[src/rtl/apb_pkg.sv]
// Shared types and helpers for the APB register slave.
// Provides the FSM state encoding and constant width functions.
package apb_pkg;

    typedef enum logic {
        IDLE   = 1'b0,
        ACCESS = 1'b1
    } apb_state_e;

    // Ceiling log2 usable in constant (parameter) context.
    function automatic int clog2(input int v);
        int r;
        r = 0;
        for (int k = 0; k < 31; k++) begin
            if ((32'sd1 <<< k) < v) begin
                r = k + 1;
            end
        end
        return r;
    endfunction

    // Register index width, never narrower than one bit.
    function automatic int idx_width(input int n);
        return (clog2(n) < 1) ? 1 : clog2(n);
    endfunction

endpackage

[src/rtl/apb_reg_slave_if.sv]
// APB bus bundle between a requester and the register slave.
// Ports: psel/penable/pwrite/paddr/pwdata/pstrb in, prdata/pready/pslverr out.
interface apb_if #(
    parameter int ADDR_W = 12,
    parameter int DATA_W = 32
);
    logic                  psel;
    logic                  penable;
    logic                  pwrite;
    logic [ADDR_W-1:0]     paddr;
    logic [DATA_W-1:0]     pwdata;
    logic [DATA_W/8-1:0]   pstrb;
    logic [DATA_W-1:0]     prdata;
    logic                  pready;
    logic                  pslverr;

    modport master (
        output psel, penable, pwrite, paddr, pwdata, pstrb,
        input  prdata, pready, pslverr
    );

    modport slave (
        input  psel, penable, pwrite, paddr, pwdata, pstrb,
        output prdata, pready, pslverr
    );
endinterface

[src/rtl/apb_wait_ctr.sv]
// Loadable down-counter that paces access-phase wait states.
// Ports: clk_i, rst_i, load_i/load_val_i, dec_i in; zero_o out.
module apb_wait_ctr #(
    parameter int W = 4
) (
    input  logic         clk_i,
    input  logic         rst_i,
    input  logic         load_i,
    input  logic [W-1:0] load_val_i,
    input  logic         dec_i,
    output logic         zero_o
);
    logic [W-1:0] cnt_q, cnt_d;

    always_comb begin
        cnt_d = cnt_q;
        if (load_i) begin
            cnt_d = load_val_i;
        end else if (dec_i && (cnt_q != '0)) begin
            cnt_d = cnt_q - W'(1);
        end
    end

    always_ff @(posedge clk_i) begin
        if (rst_i) begin
            cnt_q <= '0;
        end else begin
            cnt_q <= cnt_d;
        end
    end

    assign zero_o = (cnt_q == '0);
endmodule

[src/rtl/apb_reg_slave.sv]
// APB register file with wait states, byte strobes and RO hardware regs.
// Ports: pclk, preset, bus (APB slave), hw_in; reg_q, wr_en, rd_en, reg_idx.
module apb_reg_slave
    import apb_pkg::*;
#(
    parameter int                  ADDR_W      = 12,
    parameter int                  DATA_W      = 32,
    parameter int                  NUM_REGS    = 8,
    parameter int                  WAIT_STATES = 0,
    parameter logic [NUM_REGS-1:0] RO_MASK     = '0,
    localparam int                 IDX_W       = idx_width(NUM_REGS)
) (
    input  logic                       pclk,
    input  logic                       preset,
    apb_if.slave                       bus,
    input  logic [NUM_REGS*DATA_W-1:0] hw_in,
    output logic [NUM_REGS*DATA_W-1:0] reg_q,
    output logic                       wr_en,
    output logic                       rd_en,
    output logic [IDX_W-1:0]           reg_idx
);
    localparam int NB  = DATA_W / 8;
    localparam int LSB = clog2(NB);

    apb_state_e        state_q, state_d;
    logic [ADDR_W-1:0] addr_q, addr_d;
    logic              write_q, write_d;
    logic [DATA_W-1:0] regs_q [NUM_REGS];

    logic              ctr_load, ctr_dec, ctr_zero;
    logic              done, fin;
    logic [ADDR_W-1:0] idx_full;
    logic              in_range, aligned, ro_hit, bad;
    logic [DATA_W-1:0] rd_val;

    apb_wait_ctr #(.W(4)) u_ctr (
        .clk_i      (pclk),
        .rst_i      (preset),
        .load_i     (ctr_load),
        .load_val_i (4'(WAIT_STATES)),
        .dec_i      (ctr_dec),
        .zero_o     (ctr_zero)
    );

    // Decode works on the latched setup address.
    assign idx_full = addr_q >> LSB;
    assign in_range = idx_full < ADDR_W'(NUM_REGS);
    assign aligned  = (addr_q & ADDR_W'(NB - 1)) == '0;
    assign reg_idx  = idx_full[IDX_W-1:0];

    always_comb begin
        ro_hit = 1'b0;
        rd_val = '0;
        for (int i = 0; i < NUM_REGS; i++) begin
            if (idx_full == ADDR_W'(i)) begin
                ro_hit = RO_MASK[i];
                rd_val = RO_MASK[i] ? hw_in[i*DATA_W +: DATA_W] : regs_q[i];
            end
        end
    end

    assign bad = !in_range || !aligned || (write_q && ro_hit);

    always_comb begin
        state_d  = state_q;
        addr_d   = addr_q;
        write_d  = write_q;
        ctr_load = 1'b0;
        ctr_dec  = 1'b0;
        done     = 1'b0;
        unique case (state_q)
            IDLE: begin
                // penable without a setup cycle is ignored here.
                if (bus.psel && !bus.penable) begin
                    state_d  = ACCESS;
                    addr_d   = bus.paddr;
                    write_d  = bus.pwrite;
                    ctr_load = 1'b1;
                end
            end
            ACCESS: begin
                if (!bus.psel) begin
                    state_d = IDLE;
                end else if (bus.penable) begin
                    if (ctr_zero) begin
                        done    = 1'b1;
                        state_d = IDLE;
                    end else begin
                        ctr_dec = 1'b1;
                    end
                end
            end
            default: state_d = IDLE;
        endcase
    end

    // Completion is suppressed while reset is held.
    assign fin         = done && !preset;
    assign bus.pready  = fin;
    assign bus.pslverr = fin && bad;
    assign wr_en       = fin && !bad && write_q;
    assign rd_en       = fin && !bad && !write_q;
    assign bus.prdata  = rd_en ? rd_val : '0;

    always_ff @(posedge pclk) begin
        if (preset) begin
            state_q <= IDLE;
            addr_q  <= '0;
            write_q <= 1'b0;
        end else begin
            state_q <= state_d;
            addr_q  <= addr_d;
            write_q <= write_d;
        end
    end

    always_ff @(posedge pclk) begin
        if (preset) begin
            for (int i = 0; i < NUM_REGS; i++) begin
                regs_q[i] <= '0;
            end
        end else if (wr_en) begin
            for (int i = 0; i < NUM_REGS; i++) begin
                for (int b = 0; b < NB; b++) begin
                    if ((idx_full == ADDR_W'(i)) && bus.pstrb[b]) begin
                        regs_q[i][b*8 +: 8] <= bus.pwdata[b*8 +: 8];
                    end
                end
            end
        end
    end

    always_comb begin
        reg_q = '0;
        for (int i = 0; i < NUM_REGS; i++) begin
            reg_q[i*DATA_W +: DATA_W] = regs_q[i];
        end
    end
endmodule

[src/flat_wrapper.sv]
// flat-port wrapper written by rule: the top's interface ports become plain ports
module apb_reg_slave_flat import apb_pkg::*;
#(
    parameter int                  ADDR_W      = 12,
    parameter int                  DATA_W      = 32,
    parameter int                  NUM_REGS    = 8,
    parameter int                  WAIT_STATES = 0,
    parameter logic [NUM_REGS-1:0] RO_MASK     = '0,
    localparam int                 IDX_W       = idx_width(NUM_REGS)
)
  (pclk, preset, hw_in, reg_q, wr_en, rd_en, reg_idx, bus_psel, bus_penable, bus_pwrite, bus_paddr, bus_pwdata, bus_pstrb, bus_prdata, bus_pready, bus_pslverr);
  apb_if #(.ADDR_W(ADDR_W), .DATA_W(DATA_W)) bus_i ();
  input  logic pclk;
  input  logic preset;
  input  logic [NUM_REGS*DATA_W-1:0] hw_in;
  output logic [NUM_REGS*DATA_W-1:0] reg_q;
  output logic wr_en;
  output logic rd_en;
  output logic [IDX_W-1:0] reg_idx;
  input wire logic [$bits(bus_i.psel)-1:0] bus_psel;
  input wire logic [$bits(bus_i.penable)-1:0] bus_penable;
  input wire logic [$bits(bus_i.pwrite)-1:0] bus_pwrite;
  input wire logic [$bits(bus_i.paddr)-1:0] bus_paddr;
  input wire logic [$bits(bus_i.pwdata)-1:0] bus_pwdata;
  input wire logic [$bits(bus_i.pstrb)-1:0] bus_pstrb;
  output wire logic [$bits(bus_i.prdata)-1:0] bus_prdata;
  output wire logic [$bits(bus_i.pready)-1:0] bus_pready;
  output wire logic [$bits(bus_i.pslverr)-1:0] bus_pslverr;
  assign bus_i.psel = bus_psel;
  assign bus_i.penable = bus_penable;
  assign bus_i.pwrite = bus_pwrite;
  assign bus_i.paddr = bus_paddr;
  assign bus_i.pwdata = bus_pwdata;
  assign bus_i.pstrb = bus_pstrb;
  assign bus_prdata = bus_i.prdata;
  assign bus_pready = bus_i.pready;
  assign bus_pslverr = bus_i.pslverr;
  apb_reg_slave #(.ADDR_W(ADDR_W), .DATA_W(DATA_W), .NUM_REGS(NUM_REGS), .WAIT_STATES(WAIT_STATES), .RO_MASK(RO_MASK)) u_core (.pclk(pclk), .preset(preset), .bus(bus_i), .hw_in(hw_in), .reg_q(reg_q), .wr_en(wr_en), .rd_en(rd_en), .reg_idx(reg_idx));
endmodule
[config.mk]
export PLATFORM = asap7
export DESIGN_NAME = apb_reg_slave_flat
export DESIGN_NICKNAME = d
export VERILOG_FILES = /design/src/rtl/apb_pkg.sv /design/src/rtl/apb_reg_slave_if.sv /design/src/rtl/apb_wait_ctr.sv /design/src/rtl/apb_reg_slave.sv /design/src/flat_wrapper.sv
export SDC_FILE = /design/constraint.sdc
export NUM_CORES = 1
export LEC_CHECK = 0
export BUFFER_PORTS_ARGS = -buffer_cell BUFx4_ASAP7_75t_R
export CELL_PAD_IN_SITES_DETAIL_PLACEMENT = 0
export CELL_PAD_IN_SITES_GLOBAL_PLACEMENT = 2
export CORE_ASPECT_RATIO = 1.4
export CORE_MARGIN = 0.75
export CORE_UTILIZATION = 34
export CORNER = BC
export DETAILED_ROUTE_END_ITERATION = 10
export PLACE_DENSITY = 0.95
export SYNTH_ARGS = -nofsm -noshare
export SYNTH_HDL_FRONTEND = slang
export SYNTH_SLANG_ARGS = --single-unit
[constraint.sdc]
# times in ps, capacitances in fF
create_clock -name pclk -period 369 [get_ports pclk]
set_input_delay 18.45 -clock pclk [delete_from_list [all_inputs] [get_ports pclk]]
set_output_delay 18.45 -clock pclk [all_outputs]
set_load 10 [all_outputs]
==> reports/results.txt, run 1 <==
R2R Setup Slk -> 54 ps
Clock Sinks -> 274
Area growth syn-to-layout -> 22.4%
flip-flop and latch count after synthesis -> 274
final setup TNS -> 0 ps
Clock Tree Root -> BUFx8
Post-Syn Area per Cell -> 0.129 um^2
Worst Hold End -> u_core.regs_q[0][126]
final setup fails -> 0
hold_sp -> bus_pwdata[30]
vias in the first global route -> 15.5k
slowest cell on the critical path -> AND4x1
Core ar. -> 621 um^2
DRT iter0 DRCs -> 493
total grt overflow -> 0
ant diodes -> 0
Mapped Cells -> 1650
fin. max-slew vios -> 0
RSZ-0062 raised after global routing -> false
crit path time final -> 355 ps
crit path max fanout -> 10
Hold WC Path Type -> in2reg
Routed WL per cell -> 3.00 um
worst path arrival time -> 337 ps
most frequent cells after synthesis -> AO21x1, DFFHQNx1, INVx1
Die ar. -> 703 um^2
pre-CTS worst setup slack -> 44.0 ps
Warnings, synthesis -> 1
most common cell in the netlist -> AO21x1
placed insts -> 2118
H-tree Lvls -> 1
Reg2Reg Depth -> 7
FF-to-FF Start -> u_core.addr_q[8]
Remaining DRCs -> 0
Boundary Pins -> 604
RR Endpoint -> u_core.regs_q[0][86]
GP Congestion -> 0.569
Final Cell Area -> 260 um^2
CTS Buf Count -> 15
Worst path max stage delay -> 63 ps
I/O Buffers -> 347
Max-Cap Viols -> 0
via count -> 17.1k
clk_skew -> 6.69 ps
# fillers -> 3046
Max Freq -> 2.81 GHz
Power Dens Cells -> 8520 nW/um^2
kind of critical path -> reg2out
drt total wl -> 6.77 mm
vias per cell -> 7.59
Syn Std Cell Area -> 212 um^2
Final Non-Filler Cells -> 2254
Die H -> 31.1 um
Final Util -> 0.418
Die Wd -> 22.6 um
area leader, netlist -> DFFHQNx1
Layout Nets -> 2338
Final Hold Fails -> 0
DP Wirelength -> 4.95 mm
hold path cells -> 4
WP data required -> 351 ps
global-route wire length before repair -> 9.64 mm
Mapped Nets -> 1959
CTS tree -> built
CTS clock-pin slew for the worst setup and hold paths -> 21 ps
post-detailed-route count of antenna-violating nets -> 0
critical-path cell list -> AND5x2, AND2x2, AND4x1, AO21x1, OAI21x1, OA211x2, BUFx4
Synth area leaders -> DFFHQNx1, AO21x1, NOR3x1, INVx1, AO221x1
Period Utilization, post-route -> 0.963
Synth cell types -> 36
post-synth top area share -> 0.376
starting density of the core -> 0.342
largest net degree at the start of global routing -> 70
placed cell areas -> 245 um^2
top_reg_cell synth -> DFFHQNx1
sequential element share of the synthesized area -> 0.376
gr usage total -> 0.112
Final WS setup -> 13.5 ps
Pwr Total -> 2.22 mW
Pre-antenna DRT Iters -> 4
Synth async-reset ratio -> 0
Worst-Skew Late Latency -> 65 ps
Worst Setup Start Kind -> flop
share of layout cells above drive strength 1 -> 0.339
status -> completed
worst hold slack -> 3.14 ps
CP endpoint kind -> primary output
leakage -> 173 nW
Peak supply drop -> 0.00547 V
Rows -> 109
Longest Clk Path Bufs -> 3
measured slew at the worst slew-check pin -> 278 ps
Slew headroom -> 0.131
[layout make-up]
| type | count | area (um^2) | area share |
|---|---|---|---|
| multi-input combinational | 984 | 110 | 0.423 |
| clock buffer | 20 | 5.31 | 0.0204 |
| sequential | 274 | 80.0 | 0.308 |
| inverter | 271 | 11.9 | 0.0458 |
| clock inverter | 4 | 0.350 | 0.00135 |
| timing repair buffer | 483 | 46.2 | 0.178 |
| tap | 218 | 6.36 | 0.0245 |
[layout by cell type (no fill, tap or decap), drive strengths merged, types with 13 or more instances in the layout]
cell type	Yosys	layout
AND2	69	69
INV	271	275
NAND2	41	41
DFFHQN	274	274
OR3	29	29
AND3	23	23
NOR2	67	67
BUF	121	503
AO21	369	369
AO22	13	13
AO221	41	41
NOR3	192	192
AOI21	24	24
OA211	23	23
OA21	24	24
OR2	18	18
[worst max-delay path by stage]
stage / cells past startpoint / start / slack, ps / end
CTS: 7 / u_core.addr_q[2] / 0.7 / bus_prdata[1]
global placement: 6 / u_core.addr_q[2] / 48 / u_core.regs_q[0][55]
global route: 8 / u_core.addr_q[10] / 1 / bus_prdata[21]
detailed placement: 6 / u_core.addr_q[2] / 44 / u_core.regs_q[0][38]
floorplan: 8 / u_core.addr_q[10] / 94 / bus_prdata[1]
finish: 7 / u_core.addr_q[8] / 14 / bus_prdata[2]
[repair_timing]
action	CTS	global route
resized for setup	7	7
hold buffers	98	6
gates cloned	0	1
setup buffers	0	7
hold endpoints to repair	271	6
endpoints found under the setup margin	27	27
pin swaps	1	0
[per-layer routing]
| layer | vias to the layer above | track usage | wire (um) | part of all wire |
|---|---|---|---|---|
| M4 | 133 | 0.0270 | 728 | 0.11 |
| M2 | 9430 | 0.279 | 2740 | 0.40 |
| M3 | 1233 | 0.221 | 3160 | 0.47 |
| M1 | 6315 | - | - | - |
| M6 | 2 | 0 | 0 | 0 |
| M7 | - | 0 | 0 | 0 |
| M5 | 2 | 0.0167 | 141 | 0.021 |
[logic make-up after synthesis]
logic type | after synthesis | share of synthesized area
AOI/OAI and AO/OA | 523 | 0.247
xor gates and xnor gates | 1 | 0.000755
buffers and inverters | 392 | 0.110
DFF | 274 | 0.376
and+or+nand+nor | 460 | 0.267
[power by group]
| part | internal [mW] | leakage [nW] | switching [mW] |
|---|---|---|---|
| clock network | 0.409 | 5.49 | 0.407 |
| registers | 1.12 | 45.4 | 0.00474 |
| logic | 0.108 | 122 | 0.166 |
| total | 1.64 | 173 | 0.577 |
[critical path: cells and delay by family, from the launching register on]
kind | cells | cell delay, ps
simple gates | 3 | 134
buf+inv | 1 | 26
compound gates | 3 | 59
flops | 1 | 46
[sequential cells by signal, indices dropped and copies added, names as in the netlist]
register / count
u_core.u_ctr.cnt_q: 4
u_core.regs_q: 256
u_core.addr_q: 12
u_core.write_q: 1
u_core.state_q: 1
No activity file was read; power rests on OpenSTA's default activity.
==> inputs of run 2 (changes only) <==
--- a/config.mk
+++ b/config.mk
@@ -10,10 +10,10 @@
 export CELL_PAD_IN_SITES_GLOBAL_PLACEMENT = 2
 export CORE_ASPECT_RATIO = 1.4
 export CORE_MARGIN = 0.75
-export CORE_UTILIZATION = 34
+export CORE_UTILIZATION = 31
 export CORNER = BC
 export DETAILED_ROUTE_END_ITERATION = 10
-export PLACE_DENSITY = 0.95
+export PLACE_DENSITY = 0.88
 export SYNTH_ARGS = -nofsm -noshare
 export SYNTH_HDL_FRONTEND = slang
 export SYNTH_SLANG_ARGS = --single-unit
==> constraint.sdc (replaced) <==
# times in ps, capacitances in fF
create_clock -name pclk -period 400 [get_ports pclk]
set_input_delay 20 -clock pclk [delete_from_list [all_inputs] [get_ports pclk]]
set_output_delay 20 -clock pclk [all_outputs]
set_load 10 [all_outputs]
==> reports/results.txt, run 2 (same netlist as run 1, synthesis figures left out) <==
CP top delay family -> buffers and inverters
worst path arrival time -> 364 ps (+27 ps)
placed cell areas -> 245 um^2 (about the same)
Final Hold Fails -> 0 (unchanged)
Peak supply drop -> 0.00454 V (-17%)
Area growth syn-to-layout -> 22.3% (about the same)
clk_skew -> 8.22 ps (+1.53 ps)
Sw Ratio -> 0.264 (+0.00377)
WP data required -> 380 ps (+29 ps)
status -> finished with violations
pre-CTS worst setup slack -> 48.5 ps (+4.54 ps)
R2R Setup Slk -> 89 ps (+35 ps)
I/O Buffers -> 347 (unchanged)
Worst-Skew Late Latency -> 69 ps (+4 ps)
vias per cell -> 7.48 (-1.6%)
Layout Nets -> 2333 (-0.21%)
final setup fails -> 0 (unchanged)
Post-CTS Setup Repair Bufs -> 0 (unchanged)
Final Cell Area -> 260 um^2 (about the same)
Rows -> 114 (+4.6%)
Power Dens Cells -> 8020 nW/um^2 (-5.9%)
Largest regs -> u_core.regs_q (256), u_core.addr_q (12), u_core.u_ctr.cnt_q (4)
DP Wirelength -> 4.99 mm (+0.98%)
total grt overflow -> 0 (unchanged)
Remaining DRCs -> 0 (unchanged)
final setup TNS -> 0 ps (unchanged)
CP bufs+invs -> 4 (+3)
Longest Clk Path Bufs -> 3 (unchanged)
Die ar. -> 767 um^2 (+9.1%)
via count -> 16.9k (-1.3%)
Core ar. -> 680 um^2 (+9.4%)
FF-to-FF Start -> u_core.u_ctr.cnt_q[1]
GP Congestion -> 0.570 (+0.25%)
Max Freq -> 2.60 GHz
crit path time final -> 384 ps
commonest non-fill, non-tap cell in the layout -> AO21x1
failing checks -> slew limit
H-tree Lvls -> 1 (unchanged)
Final WS setup -> 15.5 ps (+1.98 ps)
Worst path max stage delay -> 68 ps (+5 ps)
Max-Cap Viols -> 0 (unchanged)
Biggest register -> u_core.regs_q
Worst Setup Start Kind -> flop
Period Utilization, post-route -> 0.961
ant diodes -> 0 (unchanged)
CP startpoint -> u_core.addr_q[3]
Clock Tree Root -> BUFx8
CTS clock-pin slew for the worst setup and hold paths -> 16 ps (-5 ps)
vias in the first global route -> 15.4k (-0.75%)
fin. max-slew vios -> 23 (+23)
commonest cells after routing, fill and taps aside -> AO21x1, BUFx4, DFFHQNx1
slowest cell on the critical path -> DFFHQNx2
gr usage total -> 0.104 (-0.00793)
CP Depth -> 7 (unchanged)
Sw Pwr -> 0.551 mW (-4.6%)
critical-path cell list -> INVx2, BUFx3, AND5x2, BUFx3, AO221x1, AOI21x1, BUFx4
kind of critical path -> reg2out
Slew headroom -> -0.0505 (-0.181)
leakage -> 171 nW (-0.78%)
Hold WC Path Type -> in2reg
worst setup path endpoint -> bus_prdata[22]
measured slew at the worst slew-check pin -> 336 ps (+58.0 ps)
sequential power share -> 0.500 (-0.008)
share of layout cells above drive strength 1 -> 0.334 (-0.00524)
part of the power in the clock network -> 0.382 (+0.014)
RSZ-0062 raised after global routing -> false
Pre-antenna DRT Iters -> 4 (unchanged)
Routed WL per cell -> 3.03 um (+0.93%)
most used cell, CP -> BUFx3
CTS Buf Count -> 16 (+1)
largest net degree at the start of global routing -> 86 (+23%)
post-detailed-route count of antenna-violating nets -> 0 (unchanged)
global-route wire length before repair -> 9.70 mm (+0.67%)
CTS tree -> built
P_int -> 1.53 mW (-6.5%)
Die H -> 32.5 um (+4.5%)
starting density of the core -> 0.313 (-0.0294)
Clock Sinks -> 274 (unchanged)
RR Endpoint -> u_core.regs_q[0][94]
logic gate share of total power -> 0.119 (-0.004)
Die Wd -> 23.6 um (+4.4%)
CP endpoint kind -> primary output
DRT iter0 DRCs -> 357 (-28%)
drt total wl -> 6.85 mm (+1.2%)
max reg flops -> 256 (unchanged)
crit path max fanout -> 35 (+25)
Boundary Pins -> 604 (unchanged)
Reg2Reg Depth -> 6 (-1)
run 2: cell types whose count changed in the layout (fill, tap and decap cells not counted), moves of 2 or more:
| cell | change |
|---|---|
| DFFHQNx2 | -2 |
| INVx6 | +2 |
| INVx3 | -2 |
| BUFx6f | -4 |
| NAND2x2 | -3 |
| NAND2x1 | +3 |
| BUFx3 | -6 |
| BUFx16f | +2 |
| BUFx2 | +4 |
| DFFHQNx1 | +2 |
run 2: worst register-to-register path: cells and delay by family (launching register included):
| kind | cells | stage delay [ps] |
|---|---|---|
| AOI/OAI and AO/OA | 1 | 23 |
| and+or+nand+nor | 5 | 232 |
| DFF | 1 | 48 |
run 2: layout make-up:
class | count | area, um^2
sequential | 274 | 79.9
inverter | 271 | 11.9
timing repair buffer | 477 | 45.4
clock inverter | 4 | 0.714
clock buffer | 22 | 5.63
tap | 228 | 6.65
multi-input combinational | 984 | 110
fill | 3267 | 420
run 2: layer usage:
layer,share of wire,GRT usage,wire (um),vias up
M7,0,0,0,-
M6,0.00015,0,1,0
M5,0.024,0.0161,166,2
M4,0.11,0.0341,787,133
M3,0.45,0.200,3090,1180
M2,0.41,0.255,2810,9273
M1,-,-,-,6306
run 2: timing repair:
action,in CTS,in global routing
hold endpoints to repair,271,1
setup endpoints to repair,24,19
hold buffers,108,1
gates resized for setup,3,2
run 2: worst min path at each step:
stage | start | endpoint | slack, ps | cells past startpoint
floorplan | bus_psel | u_core.state_q | 19 | 1
global placement | u_core.u_ctr.cnt_q[3] | u_core.u_ctr.cnt_q[3] | 41 | 2
detailed placement | bus_psel | u_core.state_q | 42 | 2
CTS | bus_paddr[4] | u_core.addr_q[4] | 0.06 | 4
global route | bus_pwdata[19] | u_core.regs_q[0][51] | 2 | 4
finish | bus_pwdata[3] | u_core.regs_q[1][3] | 5 | 4
run 2: per-stage QoR:
stage,cells,hold WS [ps],power [mW],util
4_1_cts,2259,0.0573,2.09,0.382
3_5_place_dp,2125,41.7,1.30,0.361
3_3_place_gp,2125,41.1,1.30,0.361
6_report,2260,4.73,2.08,0.382
2_1_floorplan,1650,19.5,1.24,-
5_1_grt,2260,1.52,2.13,0.382
run 2: power groups by stage:
stage	sequential (mW)	clock, mW	combinational [mW]
final	1.04	0.795	0.247
after global routing	1.04	0.829	0.258
after CTS	1.04	0.799	0.248
after detailed placement	1.08	0	0.224
after global placement	1.08	0	0.223
after floorplan	1.07	0	0.162
==> inputs of run 3 (changes only) <==
--- a/config.mk
+++ b/config.mk
@@ -6,14 +6,12 @@
 export NUM_CORES = 1
 export LEC_CHECK = 0
 export BUFFER_PORTS_ARGS = -buffer_cell BUFx4_ASAP7_75t_R
-export CELL_PAD_IN_SITES_DETAIL_PLACEMENT = 0
-export CELL_PAD_IN_SITES_GLOBAL_PLACEMENT = 2
 export CORE_ASPECT_RATIO = 1.4
 export CORE_MARGIN = 0.75
-export CORE_UTILIZATION = 31
+export CORE_UTILIZATION = 35
 export CORNER = BC
 export DETAILED_ROUTE_END_ITERATION = 10
-export PLACE_DENSITY = 0.88
+export PLACE_DENSITY = 0.67
 export SYNTH_ARGS = -nofsm -noshare
 export SYNTH_HDL_FRONTEND = slang
 export SYNTH_SLANG_ARGS = --single-unit
==> reports/results.txt, run 3 (same netlist as run 1, synthesis figures left out) <==
worst path arrival time -> 378 ps (+14 ps)
Layout Nets -> 2329 (-0.17%)
Max-Cap Viols -> 0 (unchanged)
Biggest register -> u_core.regs_q
Core ar. -> 601 um^2 (-12%)
final setup TNS -> 0 ps (unchanged)
share of layout cells above drive strength 1 -> 0.334 (about the same)
largest net degree at the start of global routing -> 78 (-9.3%)
I/O Buffers -> 347 (unchanged)
status -> completed
ant diodes -> 0 (unchanged)
leakage -> 172 nW (+0.48%)
measured slew at the worst slew-check pin -> 245 ps (-90.9 ps)
Largest regs -> u_core.regs_q (256), u_core.addr_q (12), u_core.u_ctr.cnt_q (4)
placed cell areas -> 244 um^2 (-0.30%)
Rows -> 107 (-6.1%)
gr usage total -> 0.112 (+0.00870)
Pre-antenna DRT Iters -> 4 (unchanged)
Die ar. -> 684 um^2 (-11%)
Area growth syn-to-layout -> 22.2% (about the same)
DP Wirelength -> 4.81 mm (-3.7%)
crit path time final -> 398 ps (+13.8 ps)
RSZ-0062 raised after global routing -> false
kind of critical path -> reg2out
Slew headroom -> 0.233 (+0.284)
global-route wire length before repair -> 9.54 mm (-1.6%)
Clock Sinks -> 274 (unchanged)
Period Utilization, post-route -> 0.996 (+0.0345)
H-tree Lvls -> 1 (unchanged)
fin. max-slew vios -> 0 (-100%)
Routed WL per cell -> 2.95 um (-2.5%)
max reg flops -> 256 (unchanged)
drt total wl -> 6.63 mm (-3.2%)
WP data required -> 380 ps (about the same)
commonest cells after routing, fill and taps aside -> AO21x1, BUFx4, DFFHQNx1
CTS Buf Count -> 15 (-1)
starting density of the core -> 0.354 (+0.0412)
clk_skew -> 8.16 ps (-0.0581 ps)
Longest Clk Path Bufs -> 3 (unchanged)
vias in the first global route -> 15.5k (+0.66%)
total grt overflow -> 0 (unchanged)
Final Cell Area -> 260 um^2 (about the same)
commonest non-fill, non-tap cell in the layout -> AO21x1
Die H -> 30.7 um (-5.6%)
final setup fails -> 0 (unchanged)
crit path max fanout -> 54 (+54%)
via count -> 16.9k (-0.083%)
GP Congestion -> 0.571 (+0.14%)
CTS clock-pin slew for the worst setup and hold paths -> 20 ps (+4 ps)
Max Freq -> 2.51 GHz (-3.5%)
CP endpoint kind -> primary output
vias per cell -> 7.53 (+0.72%)
Power Dens Cells -> 8190 nW/um^2 (+2.2%)
Die Wd -> 22.3 um (-5.5%)
Clock Tree Root -> BUFx8
DRT iter0 DRCs -> 346 (-3.1%)
M3 wire len -> 3.05 mm (-1.0%)
Remaining DRCs -> 0 (unchanged)
M2 WL -> 2.69 mm (-4.1%)
post-detailed-route count of antenna-violating nets -> 0 (unchanged)
Boundary Pins -> 604 (unchanged)
Hold WC Path Type -> in2reg
Worst-Skew Late Latency -> 67 ps (-2 ps)
routed wl M4 -> 731 um (-7.1%)
Final Hold Fails -> 0 (unchanged)
CTS tree -> built
Worst Setup Start Kind -> flop
Peak supply drop -> 0.00393 V (-14%)
## run 3: path summary, 6_finish.rpt
check | cells past startpoint | slack, ps | start | endpoint
hold / removal | 4 | 2 | bus_pwdata[6] | u_core.regs_q[1][6]
setup reg to reg | 6 | 79 | u_core.addr_q[2] | u_core.regs_q[0][34]
setup / recovery | 8 | 2 | u_core.addr_q[3] | bus_prdata[9]
hold reg to reg | 2 | 43 | u_core.u_ctr.cnt_q[3] | u_core.u_ctr.cnt_q[3]
## run 3: worst max-delay path, cell delays in order, from the launching register on
cell,delay (ps)
DFFHQNx2,55
BUFx3,31
AND2x2,47
AO21x1,17
OA21x2,18
OR3x1,22
AO21x1,18
AOI21x1,10
BUFx4,26
## run 3: report_power, final
part	total [mW]	switching [mW]	internal [mW]
combinational	0.248	0.150	0.0985
clock	0.840	0.381	0.458
sequential	1.04	0.00590	1.03
## run 3: repair_timing
item                                    CTS  global route
pin swaps                                 0             1
endpoints found under the setup margin   26            14
endpoints found under the hold margin   271             0
setup buffers                             0             3
hold buffers                            108             0
resized for setup                         6             3
## run 3: through the flow
| stage | setup slack (ps) | total power [mW] | hold slack [ps] | std cells | utilization |
|---|---|---|---|---|---|
| after detailed placement | 50.2 | 1.30 | 42.0 | 2106 | 0.407 |
| after global routing | 7.50 | 2.17 | 0.0855 | 2242 | 0.432 |
| final | 1.71 | 2.13 | 2.13 | 2242 | 0.432 |
| after CTS | 5.27 | 2.13 | 0.0592 | 2239 | 0.432 |
| after global placement | 51.0 | 1.30 | 41.4 | 2106 | 0.407 |
| after floorplan | 124 | 1.24 | 19.5 | 1650 | - |
## run 3: routing by layer
metal,GRT usage,part of all wire,vias up
M6,0,0,0
M1,-,-,6298
M7,0,0,-
M4,0.0287,0.11,142
M3,0.220,0.46,1224
M5,0.0168,0.022,0
M2,0.281,0.41,9216
## run 3: cell type report
class / instances / area (um^2)
Fill cell: 2896 / 341
Multi-Input combinational cell: 984 / 110
Sequential cell: 274 / 79.9
Timing Repair Buffer: 474 / 45.2
Inverter: 271 / 11.9
Clock buffer: 23 / 6.42
Tap cell: 214 / 6.24
Clock inverter: 2 / 0.219
